$ cat src/rtl/fft_out_serializer.sv
// fft_out_serializer: captures a 16-bin complex spectrum frame on a one-cycle
// load strobe and streams it bin by bin (index 0..15) over a valid/ready port.
// Optional macro FFT_SER_SHADOW_EN adds a one-frame shadow buffer so a frame
// loaded mid-stream can follow the current one without a bubble.
module fft_out_serializer #(
  parameter int WORD_SIZE = 16
) (
  input  logic                 clk,
  input  logic                 rst_n,
  input  logic [WORD_SIZE-1:0] in0_re,  in1_re,  in2_re,  in3_re,
  input  logic [WORD_SIZE-1:0] in4_re,  in5_re,  in6_re,  in7_re,
  input  logic [WORD_SIZE-1:0] in8_re,  in9_re,  in10_re, in11_re,
  input  logic [WORD_SIZE-1:0] in12_re, in13_re, in14_re, in15_re,
  input  logic [WORD_SIZE-1:0] in0_im,  in1_im,  in2_im,  in3_im,
  input  logic [WORD_SIZE-1:0] in4_im,  in5_im,  in6_im,  in7_im,
  input  logic [WORD_SIZE-1:0] in8_im,  in9_im,  in10_im, in11_im,
  input  logic [WORD_SIZE-1:0] in12_im, in13_im, in14_im, in15_im,
  input  logic                 load,
  output logic                 busy,
  output logic [WORD_SIZE-1:0] out_re,
  output logic [WORD_SIZE-1:0] out_im,
  output logic [3:0]           out_idx,
  output logic                 out_valid,
  input  logic                 out_ready,
  output logic                 out_last,
  output logic                 overrun
);

  typedef enum logic {IDLE, STREAM} state_t;

  state_t               state_q, state_d;
  logic [WORD_SIZE-1:0] in_re [16];
  logic [WORD_SIZE-1:0] in_im [16];
  logic [WORD_SIZE-1:0] frm_re_q [16];
  logic [WORD_SIZE-1:0] frm_re_d [16];
  logic [WORD_SIZE-1:0] frm_im_q [16];
  logic [WORD_SIZE-1:0] frm_im_d [16];
  logic [3:0]           idx_q, idx_d;
  logic                 ovr_q, ovr_d;
  logic                 xfer_last;
`ifdef FFT_SER_SHADOW_EN
  logic [WORD_SIZE-1:0] shd_re_q [16];
  logic [WORD_SIZE-1:0] shd_re_d [16];
  logic [WORD_SIZE-1:0] shd_im_q [16];
  logic [WORD_SIZE-1:0] shd_im_d [16];
  logic                 shd_full_q, shd_full_d;
`endif

  assign in_re = '{in0_re, in1_re, in2_re,  in3_re,  in4_re,  in5_re,  in6_re,  in7_re,
                   in8_re, in9_re, in10_re, in11_re, in12_re, in13_re, in14_re, in15_re};
  assign in_im = '{in0_im, in1_im, in2_im,  in3_im,  in4_im,  in5_im,  in6_im,  in7_im,
                   in8_im, in9_im, in10_im, in11_im, in12_im, in13_im, in14_im, in15_im};

  assign out_valid = (state_q == STREAM);
  assign out_idx   = idx_q;
  assign out_last  = out_valid && (idx_q == 4'd15);
  assign out_re    = frm_re_q[idx_q];
  assign out_im    = frm_im_q[idx_q];
  assign overrun   = ovr_q;
  assign xfer_last = out_last && out_ready;

`ifdef FFT_SER_SHADOW_EN
  assign busy = out_valid && shd_full_q && !xfer_last;
`else
  assign busy = out_valid && !xfer_last;
`endif

  // Next-state: frame capture/promotion, index advance, FSM and overrun flag
  always_comb begin
    state_d  = state_q;
    idx_d    = idx_q;
    frm_re_d = frm_re_q;
    frm_im_d = frm_im_q;
    ovr_d    = ovr_q | (load & busy);
`ifdef FFT_SER_SHADOW_EN
    shd_re_d   = shd_re_q;
    shd_im_d   = shd_im_q;
    shd_full_d = shd_full_q;
`endif
    // Index wraps 15->0 naturally; it only leaves 0 again if streaming continues
    if (out_valid && out_ready) idx_d = idx_q + 4'd1;
    unique case (state_q)
      IDLE: begin
        if (load) begin
          frm_re_d = in_re;
          frm_im_d = in_im;
          idx_d    = 4'd0;
          state_d  = STREAM;
        end
      end
      STREAM: begin
`ifdef FFT_SER_SHADOW_EN
        // Shadow frame (if any) is next in line; a coincident load refills it
        if (xfer_last) begin
          if (shd_full_q) begin
            frm_re_d = shd_re_q;
            frm_im_d = shd_im_q;
            if (load) begin
              shd_re_d = in_re;
              shd_im_d = in_im;
            end else begin
              shd_full_d = 1'b0;
            end
          end else if (load) begin
            frm_re_d = in_re;
            frm_im_d = in_im;
          end else begin
            state_d = IDLE;
          end
        end else if (load && !shd_full_q) begin
          shd_re_d   = in_re;
          shd_im_d   = in_im;
          shd_full_d = 1'b1;
        end
`else
        if (xfer_last) begin
          if (load) begin
            frm_re_d = in_re;
            frm_im_d = in_im;
          end else begin
            state_d = IDLE;
          end
        end
`endif
      end
      default: state_d = IDLE;
    endcase
  end

  // State and data registers with synchronous active-low reset
  always_ff @(posedge clk) begin
    if (!rst_n) begin
      state_q <= IDLE;
      idx_q   <= '0;
      ovr_q   <= 1'b0;
      for (int unsigned i = 0; i < 16; i++) begin
        frm_re_q[i] <= '0;
        frm_im_q[i] <= '0;
      end
`ifdef FFT_SER_SHADOW_EN
      shd_full_q <= 1'b0;
      for (int unsigned i = 0; i < 16; i++) begin
        shd_re_q[i] <= '0;
        shd_im_q[i] <= '0;
      end
`endif
    end else begin
      state_q  <= state_d;
      idx_q    <= idx_d;
      ovr_q    <= ovr_d;
      frm_re_q <= frm_re_d;
      frm_im_q <= frm_im_d;
`ifdef FFT_SER_SHADOW_EN
      shd_full_q <= shd_full_d;
      shd_re_q   <= shd_re_d;
      shd_im_q   <= shd_im_d;
`endif
    end
  end

endmodule

$ cat config.mk
export PLATFORM = asap7
export DESIGN_NAME = fft_out_serializer
export DESIGN_NICKNAME = d
export VERILOG_FILES = /design/src/rtl/fft_out_serializer.sv
export SDC_FILE = /design/constraint.sdc
export NUM_CORES = 1
export LEC_CHECK = 0
export BUFFER_PORTS_ARGS = -buffer_cell BUFx2_ASAP7_75t_R
export CAP_MARGIN = 10
export CORE_ASPECT_RATIO = 0.8
export CORE_MARGIN = 3
export CORE_UTILIZATION = 53
export CORNER = WC
export CTS_BUF_LIST = BUFx8_ASAP7_75t_R
export CTS_CLUSTER_DIAMETER = 15
export CTS_CLUSTER_SIZE = 10
export DETAILED_ROUTE_END_ITERATION = 10
export PLACE_DENSITY_LB_ADDON = 0.15
export REMOVE_ABC_BUFFERS = 1
export SETUP_SLACK_MARGIN = 30.0
export SLEW_MARGIN = 20
export SYNTH_ARGS = -nofsm -noshare
export SYNTH_HDL_FRONTEND = slang
export SYNTH_SLANG_ARGS = --single-unit
$ cat constraint.sdc
# times in ps, capacitances in fF
create_clock -name clk -period 450 [get_ports clk]
set_input_delay 67.5 -clock clk [delete_from_list [all_inputs] [get_ports clk]]
set_output_delay 67.5 -clock clk [all_outputs]
set_load 5 [all_outputs]
==> impl_metrics.env, run 1 <==
export IMPL_seq_area_frac_synth_pct=37.57
export IMPL_final_nets=4124
export IMPL_cp_end_kind="primary output"
export IMPL_cp_common_cell="BUFx12f"
export IMPL_status="finished, violations left"
export IMPL_fin_worst_skew_ps=9.919
export IMPL_setup_tns_final_ps=-41939
export IMPL_die_w_um=36.79
export IMPL_p_int_mw=1.861
export IMPL_grt_overflow_total=0
export IMPL_synth_top_area_cell="DFFHQNx1"
export IMPL_worstSkewPairLatency_ps=131
export IMPL_ir_drop_uv=2435
export IMPL_grt_max_degree=100
export IMPL_fin_crit_ps=639.5
export IMPL_synth_seq_cells=518
export IMPL_grt_pass1_wl_um=16010
export IMPL_wl_per_cell_um=2.925
export IMPL_io_buffers=555
export IMPL_crit_start="out_idx[0]$_SDFF_PN0_"
export IMPL_dr_pass1_iters=7
export IMPL_syn_avg_cell_area_um2=0.1261
export IMPL_finalPower_mw=2.504
export IMPL_root_buffer="BUFx8"
export IMPL_crit_slowest_cell="DFFHQNx3"
export IMPL_failed_checks="setup timing"
export IMPL_maxSlewViolCount=0
export IMPL_wirelength_um=11280
export IMPL_cts_htree_levels=2
export IMPL_cts_buffers=57
export IMPL_start_util_pct=53.84
export IMPL_cts_tree="built"
export IMPL_fmax_ghz=1.564
export IMPL_drive_above_1_share_pct=58.17
export IMPL_via_per_inst=7.675
export IMPL_dieArea_um2=1127
export IMPL_dieHeight_um=30.63
export IMPL_cp_max_fo=28
export IMPL_reg2reg_from="out_idx[1]$_SDFF_PN0_"
export IMPL_switching_share_pct=25.45
export IMPL_combPwrFrac_pct=22.6
export IMPL_syn_area_um2=402.0
export IMPL_drv_cap=0
export IMPL_rsz0062_at_grt="yes"
export IMPL_grt_total_usage_pct=11.29
export IMPL_cp_start_kind="flop"
export IMPL_synthTopCellsByArea="DFFHQNx1 (38%), OA211x2 (18%), BUFx3 (11%)"
export IMPL_required_ps=383
export IMPL_cpPeakStageDelay_ps=122
export IMPL_synth_top_area_share_pct=37.57
export IMPL_cp_arrival_ps=572
export IMPL_ant_nets=0
export IMPL_cts_num_sinks=518
export IMPL_gp_congestion=0.5991
export IMPL_core_area_um2=746.6
export IMPL_clk_pin_slew_ps=23
export IMPL_insertedDiodeCount=0
export IMPL_fin_crit_sh_pct=142.1
export IMPL_p_sw_mw=0.6374
export IMPL_grt_pass1_vias=27260
export IMPL_ys_types=21
export IMPL_drc=0
export IMPL_cp_cell_sequence="BUFx12f, BUFx12f, AND2x2, AO21x1, AO22x1, NOR2x1, AO221x1, BUFx3"
export IMPL_row_count=90
export IMPL_hold_path_class="in -> reg"
export IMPL_synth_warnings=1
export IMPL_dpl_hpwl_um=7931
export IMPL_ios=556
export IMPL_vias=29600
export IMPL_postSynthCellCount=3187
export IMPL_leakage_nw=5778
export IMPL_hold_viol_final=0
export IMPL_areaGrowthSynthToFinish_pct=13.08
export IMPL_crit_type="reg -> out"
export IMPL_seqPwrFrac_pct=49.2
export IMPL_drt_initial_drc_count=783
export IMPL_setup_ws_ps=-189.5
export IMPL_hp_start="out_ready"
export IMPL_relSlewSlack_pct=25.31
export IMPL_worst_pin_slew_ps=239.0
export IMPL_p_per_area_nw_per_um2=5509
export IMPL_setup_viol=548
export IMPL_power_frac_clock_pct=28.2
export IMPL_clockBufferDepth=3
final cells by class:
class	count	area, um^2
clock inverter	24	1.050
clock buffer	58	10.15
fill	3738	292.0
multi-input combinational	1757	177.1
inverter	135	6.051
sequential	518	151.1
timing repair buffer	1139	102.5
tap	226	6.590
flip-flops by register name (all words and copies together), names as in the netlist:
name       cells
frm_im_q     256
frm_re_q     256
out_idx        4
out_valid      1
overrun        1
timing repair:
item | CTS | global route
hold buffers | 386 | 1
pin swaps | 25 | 19
cloned | 17 | 17
setup endpoints to repair | 551 | 553
hold endpoints to repair | 386 | 1
resized for setup | 167 | 110
setup buffers | 17 | 7
synth_stat cells:
master and count:
AND2x2 135, OAI21x1 1, AO21x1 194, OR3x1 2
BUFx12f 5, OR2x2 129, NOR2x1 67, OA211x2 607
XNOR2x2 1, AO22x1 64, AO221x1 32, BUFx4f 2
BUFx3 504, AND3x1 5, OR4x1 1, NAND2x1 484
BUFx2 220, DFFHQNx1 518, BUFx6f 46, OA21x2 35
INVx1 135
worst paths after layout:
| kind | end | slack [ps] | cells after the start |
|---|---|---|---|
| hold reg to reg | frm_re_q[67]$_SDFFE_PN0P_ | 114 | 2 |
| hold / removal | out_idx[0]$_SDFF_PN0_ | 10 | 3 |
| setup / recovery | out_re[8] | -189 | 8 |
| setup reg to reg | frm_im_q[71]$_SDFFE_PN0P_ | -105 | 10 |
power groups by stage:
stage	Sequential [mW]	Clock [mW]	Combinational, mW
floorplan	1.26	0	0.574
global placement	1.26	0	0.465
detailed placement	1.26	0	0.469
CTS	1.23	0.713	0.549
global route	1.24	0.748	0.591
finish	1.23	0.707	0.566
placed cells by master (no fill, tap or decap), types with 13 or more instances in the layout:
cell type,n
OA211x2,607
BUFx3,48
BUFx2,943
OA21x2,35
INVx1,158
AO221x1,32
AND2x2,132
OR2x2,129
BUFx4f,13
BUFx8,64
NAND2x1,481
AO22x1,64
BUFx12f,63
AO21x1,194
NOR2x1,66
BUFx6f,56
DFFHQNx1,515
logic make-up (layout without fill, tap and decap cells):
| logic type | Yosys count | after routing | synth area share, % |
|---|---|---|---|
| AOI/OAI and AO/OA | 933 | 933 | 26.00 |
| xor gates and xnor gates | 1 | 1 | 0.03989 |
| buffers and inverters | 912 | 1356 | 18.48 |
| DFF | 518 | 518 | 37.57 |
| and+or+nand+nor | 823 | 823 | 17.91 |
critical path: cells and delay by family (launching register included):
kind | cells | cell delay (ps)
buf+inv | 3 | 124
compound gates | 3 | 127
simple gates | 2 | 55
flops | 1 | 122
stage by stage:
stage               worst slack, ps  hold slack, ps  area, um^2  instances  util [%]
finish                       -189.5           10.08       454.6       3857     60.89
global route                 -214.9          0.2821       454.6       3857     60.89
CTS                          -195.5           1.810       447.0       3832     59.87
detailed placement           -63.36           113.0       396.3       3330     53.08
global placement             -61.98           113.0       396.3       3330     53.08
floorplan                     -3749           72.47       333.6       2410         -
metal layers:
layer / GRT usage, % / wire length [um] / vias up
M7: 0 / 0 / -
M6: 0 / 0 / 0
M5: 6.216 / 1029 / 4
M4: 6.085 / 1751 / 453
M3: 19.16 / 4546 / 2264
M2: 24.64 / 3953 / 15690
M1: - / - / 11190
Note: power is estimated with default switching activity, not from simulation.
==> run 2: changes to the inputs <==
--- a/config.mk
+++ b/config.mk
@@ -8,7 +8,7 @@
 export BUFFER_PORTS_ARGS = -buffer_cell BUFx2_ASAP7_75t_R
 export CAP_MARGIN = 10
 export CORE_ASPECT_RATIO = 0.8
-export CORE_MARGIN = 3
+export CORE_MARGIN = 1.5
 export CORE_UTILIZATION = 53
 export CORNER = WC
 export CTS_BUF_LIST = BUFx8_ASAP7_75t_R
==> impl_metrics.env, run 2 (synthesis gave the netlist of run 1 again) <==
export IMPL_final_nets=4119
export IMPL_mostFrequentLayoutCell="BUFx2"
export IMPL_areaGrowthSynthToFinish_pct=11.27
export IMPL_hold_viol_final=0
export IMPL_ir_drop_uv=1942
export IMPL_dieHeight_um=27.63
export IMPL_setup_tns_final_ps=-68928
export IMPL_start_util_pct=53.75
export IMPL_grt_total_usage_pct=12.73
export IMPL_reg2reg_depth=10
export IMPL_worst_pin_slew_ps=167.6
export IMPL_cp_common_cell="BUFx12f"
export IMPL_holdWs_ps=11.19
export IMPL_fmax_ghz=1.565
export IMPL_row_count=90
export IMPL_crit_type="reg -> out"
export IMPL_cts_num_sinks=518
export IMPL_grt_pass1_wl_um=15200
export IMPL_via_per_inst=7.719
export IMPL_fin_worst_skew_ps=9.659
export IMPL_cpPeakStageDelay_ps=125
export IMPL_cts_buffers=57
export IMPL_grt_overflow_total=0
export IMPL_cp_max_fo=30
export IMPL_drv_cap=0
export IMPL_placed_cell_area_um2=399.0
export IMPL_rsz0062_at_grt="yes"
export IMPL_fin_crit_ps=638.9
export IMPL_leakage_nw=5589
export IMPL_ant_nets=0
export IMPL_setup_ws_ps=-188.9
export IMPL_cts_htree_levels=2
export IMPL_io_buffers=555
export IMPL_status="finished, violations left"
export IMPL_grt_max_degree=87
export IMPL_insertedDiodeCount=0
export IMPL_failed_checks="setup timing"
export IMPL_cp_start_kind="flop"
export IMPL_cp_cell_sequence="BUFx12f, BUFx12f, AND2x2, AO21x1, AO22x1, NOR2x1, AO221x1, BUFx3"
export IMPL_finalPower_mw=2.494
export IMPL_dr_pass1_iters=4
export IMPL_final_area_um2=447.3
export IMPL_hold_depth=3
export IMPL_final_cells=3843
export IMPL_gp_congestion=0.5984
export IMPL_clk_pin_slew_ps=23
export IMPL_drive_above_1_share_pct=58.92
export IMPL_grt_pass1_vias=27440
export IMPL_placed_cells=3351
export IMPL_root_buffer="BUFx8"
export IMPL_wl_per_cell_um=2.696
export IMPL_reg2reg_slack_ps=-154
export IMPL_wirelength_um=10360
export IMPL_vias=29660
export IMPL_clockBufferDepth=3
export IMPL_die_w_um=33.79
export IMPL_worstSkewPairLatency_ps=131
export IMPL_drc=0
export IMPL_mostFrequentLayoutCells="BUFx2 (963), OA211x2 (607), DFFHQNx1 (515), NAND2x1 (480), AO21x1 (194)"
export IMPL_required_ps=383
export IMPL_core_area_um2=748.0
export IMPL_ios=556
export IMPL_relSlewSlack_pct=47.62
export IMPL_crit_slowest_cell="DFFHQNx3"
export IMPL_setup_viol=548
export IMPL_p_per_area_nw_per_um2=5575
export IMPL_dieArea_um2=933.8
export IMPL_fin_crit_sh_pct=142.0
export IMPL_cp_end_kind="primary output"
export IMPL_hold_path_class="in -> reg"
export IMPL_drt_initial_drc_count=799
export IMPL_dpl_hpwl_um=7182
export IMPL_cp_arrival_ps=571
export IMPL_cts_tree="built"
export IMPL_maxSlewViolCount=0
run 2: what timing repair did:
action / 4_1_cts / 5_1_grt
resized for setup: 96 / 74
cloned: 6 / 2
endpoints found under the setup margin: 550 / 553
hold buffers: 386 / 14
hold endpoints to repair: 386 / 14
pin swaps: 1 / 11
setup buffers: 6 / 5
run 2: worst max-delay path: cells and delay by family (launching register included):
family                 cells  cell delay [ps]
flip-flops                 1              125
buffers and inverters      3              121
AO/OA/AOI/OAI              3              120
AND/OR/NAND/NOR            2               58
run 2: cell type report:
type / count / area (um^2)
fill: 3685 / 300.6
multi-input combinational: 1757 / 177.2
sequential: 518 / 151.1
timing repair buffer: 1134 / 95.22
clock buffer: 60 / 10.50
tap: 226 / 6.590
inverter: 135 / 6.094
clock inverter: 13 / 0.5978
run 2: through the flow:
stage               worst slack [ps]  utilization, %
floorplan                      -3749               -
global placement              -63.49           53.35
detailed placement            -62.63           53.35
CTS                           -191.2           59.22
global route                  -212.7           59.81
finish                        -188.9           59.81
run 2: worst paths after layout:
path                                endpoint                      start
setup / recovery                   out_im[8]      out_idx[0]$_SDFF_PN0_
hold / removal     frm_re_q[88]$_SDFFE_PN0P_                 in10_re[8]
setup reg to reg  frm_re_q[114]$_SDFFE_PN0P_      out_idx[0]$_SDFF_PN0_
hold reg to reg    frm_im_q[68]$_SDFFE_PN0P_  frm_im_q[68]$_SDFFE_PN0P_
run 2: where the power goes:
| group | switching (mW) | total [mW] | internal (mW) |
|---|---|---|---|
| combinational | 0.224 | 0.552 | 0.325 |
| sequential | 0.0525 | 1.23 | 1.18 |
| clock | 0.354 | 0.711 | 0.356 |
| total | 0.630 | 2.49 | 1.86 |
run 2: metal layers:
metal / part of all wire [%] / routed length, um / track usage, %
M5: 5.9 / 608 / 4.344
M4: 12 / 1238 / 3.664
M3: 45 / 4696 / 24.69
M7: 0.0097 / 1 / 0
M2: 37 / 3818 / 29.60
M6: 0 / 0 / 0
==> run 3: changes to the inputs <==
--- a/config.mk
+++ b/config.mk
@@ -9,9 +9,9 @@
 export CAP_MARGIN = 10
 export CORE_ASPECT_RATIO = 0.8
 export CORE_MARGIN = 1.5
-export CORE_UTILIZATION = 53
+export CORE_UTILIZATION = 52
 export CORNER = WC
-export CTS_BUF_LIST = BUFx8_ASAP7_75t_R
+export CTS_BUF_LIST = BUFx16f_ASAP7_75t_R
 export CTS_CLUSTER_DIAMETER = 15
 export CTS_CLUSTER_SIZE = 10
 export DETAILED_ROUTE_END_ITERATION = 10
==> impl_metrics.env, run 3 (synthesis gave the netlist of run 1 again) <==
export IMPL_required_ps=383
export IMPL_cp_cell_sequence="BUFx12f, INVx8, BUFx4f, AO21x1, AO22x1, NOR2x1, AO221x1, BUFx3"
export IMPL_gp_congestion=0.5770
export IMPL_worstSkewPairLatency_ps=112
export IMPL_multi_input_area_um2=177.2
export IMPL_grt_pass1_wl_um=14680
export IMPL_grt_max_degree=108
export IMPL_cp_arrival_ps=558
export IMPL_dr_pass1_iters=4
export IMPL_fin_crit_ps=625.4
export IMPL_cp_start_kind="flop"
export IMPL_grt_pass1_vias=26280
export IMPL_cp_max_fo=15
export IMPL_cts_tree="built"
export IMPL_cts_buffers=57
export IMPL_wl_per_cell_um=2.807
export IMPL_relSlewSlack_pct=17.41
export IMPL_placed_cells=3344
export IMPL_failed_checks="setup timing"
export IMPL_io_buffers=555
export IMPL_final_area_um2=447.7
export IMPL_cts_htree_levels=2
export IMPL_status="finished, violations left"
export IMPL_start_util_pct=52.70
export IMPL_holdWs_ps=5.690
export IMPL_ios=556
export IMPL_cp_end_kind="primary output"
export IMPL_crit_slowest_cell="DFFHQNx3"
export IMPL_insertedDiodeCount=0
export IMPL_areaGrowthSynthToFinish_pct=11.35
export IMPL_cpPeakStageDelay_ps=115
export IMPL_m3WireLength_um=4531
export IMPL_setup_tns_final_ps=-26384
export IMPL_vias=28930
export IMPL_maxSlewViolCount=0
export IMPL_fillers=3850
export IMPL_hold_path_class="in -> reg"
export IMPL_cts_num_sinks=518
export IMPL_final_nets=3969
export IMPL_finalPower_mw=2.886
export IMPL_critPathTopFamily="buffers and inverters"
export IMPL_clockBufferDepth=3
export IMPL_core_area_um2=762.9
export IMPL_path_buf_inv=4
export IMPL_leakage_nw=5704
export IMPL_fin_crit_sh_pct=139.0
export IMPL_drv_cap=0
export IMPL_grt_total_usage_pct=12.12
export IMPL_m2_length_um=4038
export IMPL_row_count=91
export IMPL_wirelength_um=10360
export IMPL_hold_viol_final=0
export IMPL_fin_worst_skew_ps=9.761
export IMPL_mostFrequentLayoutCells="BUFx2 (804), OA211x2 (607), DFFHQNx1 (515), NAND2x1 (483), AO21x1 (194)"
export IMPL_ir_drop_uv=3690
export IMPL_dieArea_um2=950.0
export IMPL_root_buffer="BUFx16f"
export IMPL_clk_pin_slew_ps=15
export IMPL_drt_initial_drc_count=796
export IMPL_wl_m4_um=1277
export IMPL_mostFrequentLayoutCell="BUFx2"
export IMPL_via_per_inst=7.836
export IMPL_setup_ws_ps=-175.4
export IMPL_p_per_area_nw_per_um2=6447
export IMPL_dieHeight_um=27.87
export IMPL_worst_pin_slew_ps=264.3
export IMPL_rsz0062_at_grt="yes"
export IMPL_placed_cell_area_um2=398.2
export IMPL_regArea_um2=151.1
export IMPL_drive_above_1_share_pct=56.44
export IMPL_grt_overflow_total=0
export IMPL_drc=0
export IMPL_final_cells=3692
export IMPL_fmax_ghz=1.599
export IMPL_setup_viol=546
export IMPL_ant_nets=0
export IMPL_die_w_um=34.09
export IMPL_crit_type="reg -> out"
export IMPL_dpl_hpwl_um=7075
==> run 3: final cells by class <==
type                       instances  area share, %
sequential                       518          33.76
clock buffer                      57          4.084
multi-input combinational       1757          39.57
inverter                         135          1.342
tap                              228          1.485
timing repair buffer             984          19.63
clock inverter                    13         0.1303
==> run 3: per-stage QoR <==
stage	setup slack [ps]	utilization, %
6_report	-175.4	58.68
4_1_cts	-169.5	57.49
3_5_place_dp	-60.75	52.20
5_1_grt	-203.2	58.68
3_3_place_gp	-54.50	52.20
2_1_floorplan	-3749	-
==> run 3: where the power goes <==
part	internal (mW)	switching, mW	total [mW]	leakage, nW
combinational	0.321	0.221	0.547	3840
sequential	1.19	0.0521	1.24	1450
clock	0.677	0.422	1.10	408
==> run 3: worst paths after layout <==
path	start	endpoint	slack (ps)	cells after the start
min	in12_im[10]	frm_im_q[58]$_SDFFE_PN0P_	6	2
max reg2reg	out_idx[0]$_SDFF_PN0_	frm_re_q[23]$_SDFFE_PN0P_	-78	8
max	out_idx[0]$_SDFF_PN0_	out_im[0]	-175	8
min reg2reg	frm_im_q[18]$_SDFFE_PN0P_	frm_im_q[18]$_SDFFE_PN0P_	114	2
==> run 3: per-layer routing <==
layer / share of wire, % / track usage, % / vias up
M1: - / - / 10870
M2: 39 / 29.42 / 15590
M3: 44 / 22.58 / 2037
M4: 12 / 3.945 / 437
M5: 5.0 / 3.586 / 4
M6: 0 / 0 / 0
M7: 0 / 0 / -
==> run 3: timing repair <==
action | 4_1_cts | 5_1_grt
hold endpoints to repair | 229 | 11
hold buffers | 229 | 11
pin swaps | 0 | 19
gates cloned | 5 | 22
setup buffers | 1 | 10
setup endpoints to repair | 549 | 548
resized for setup | 96 | 93
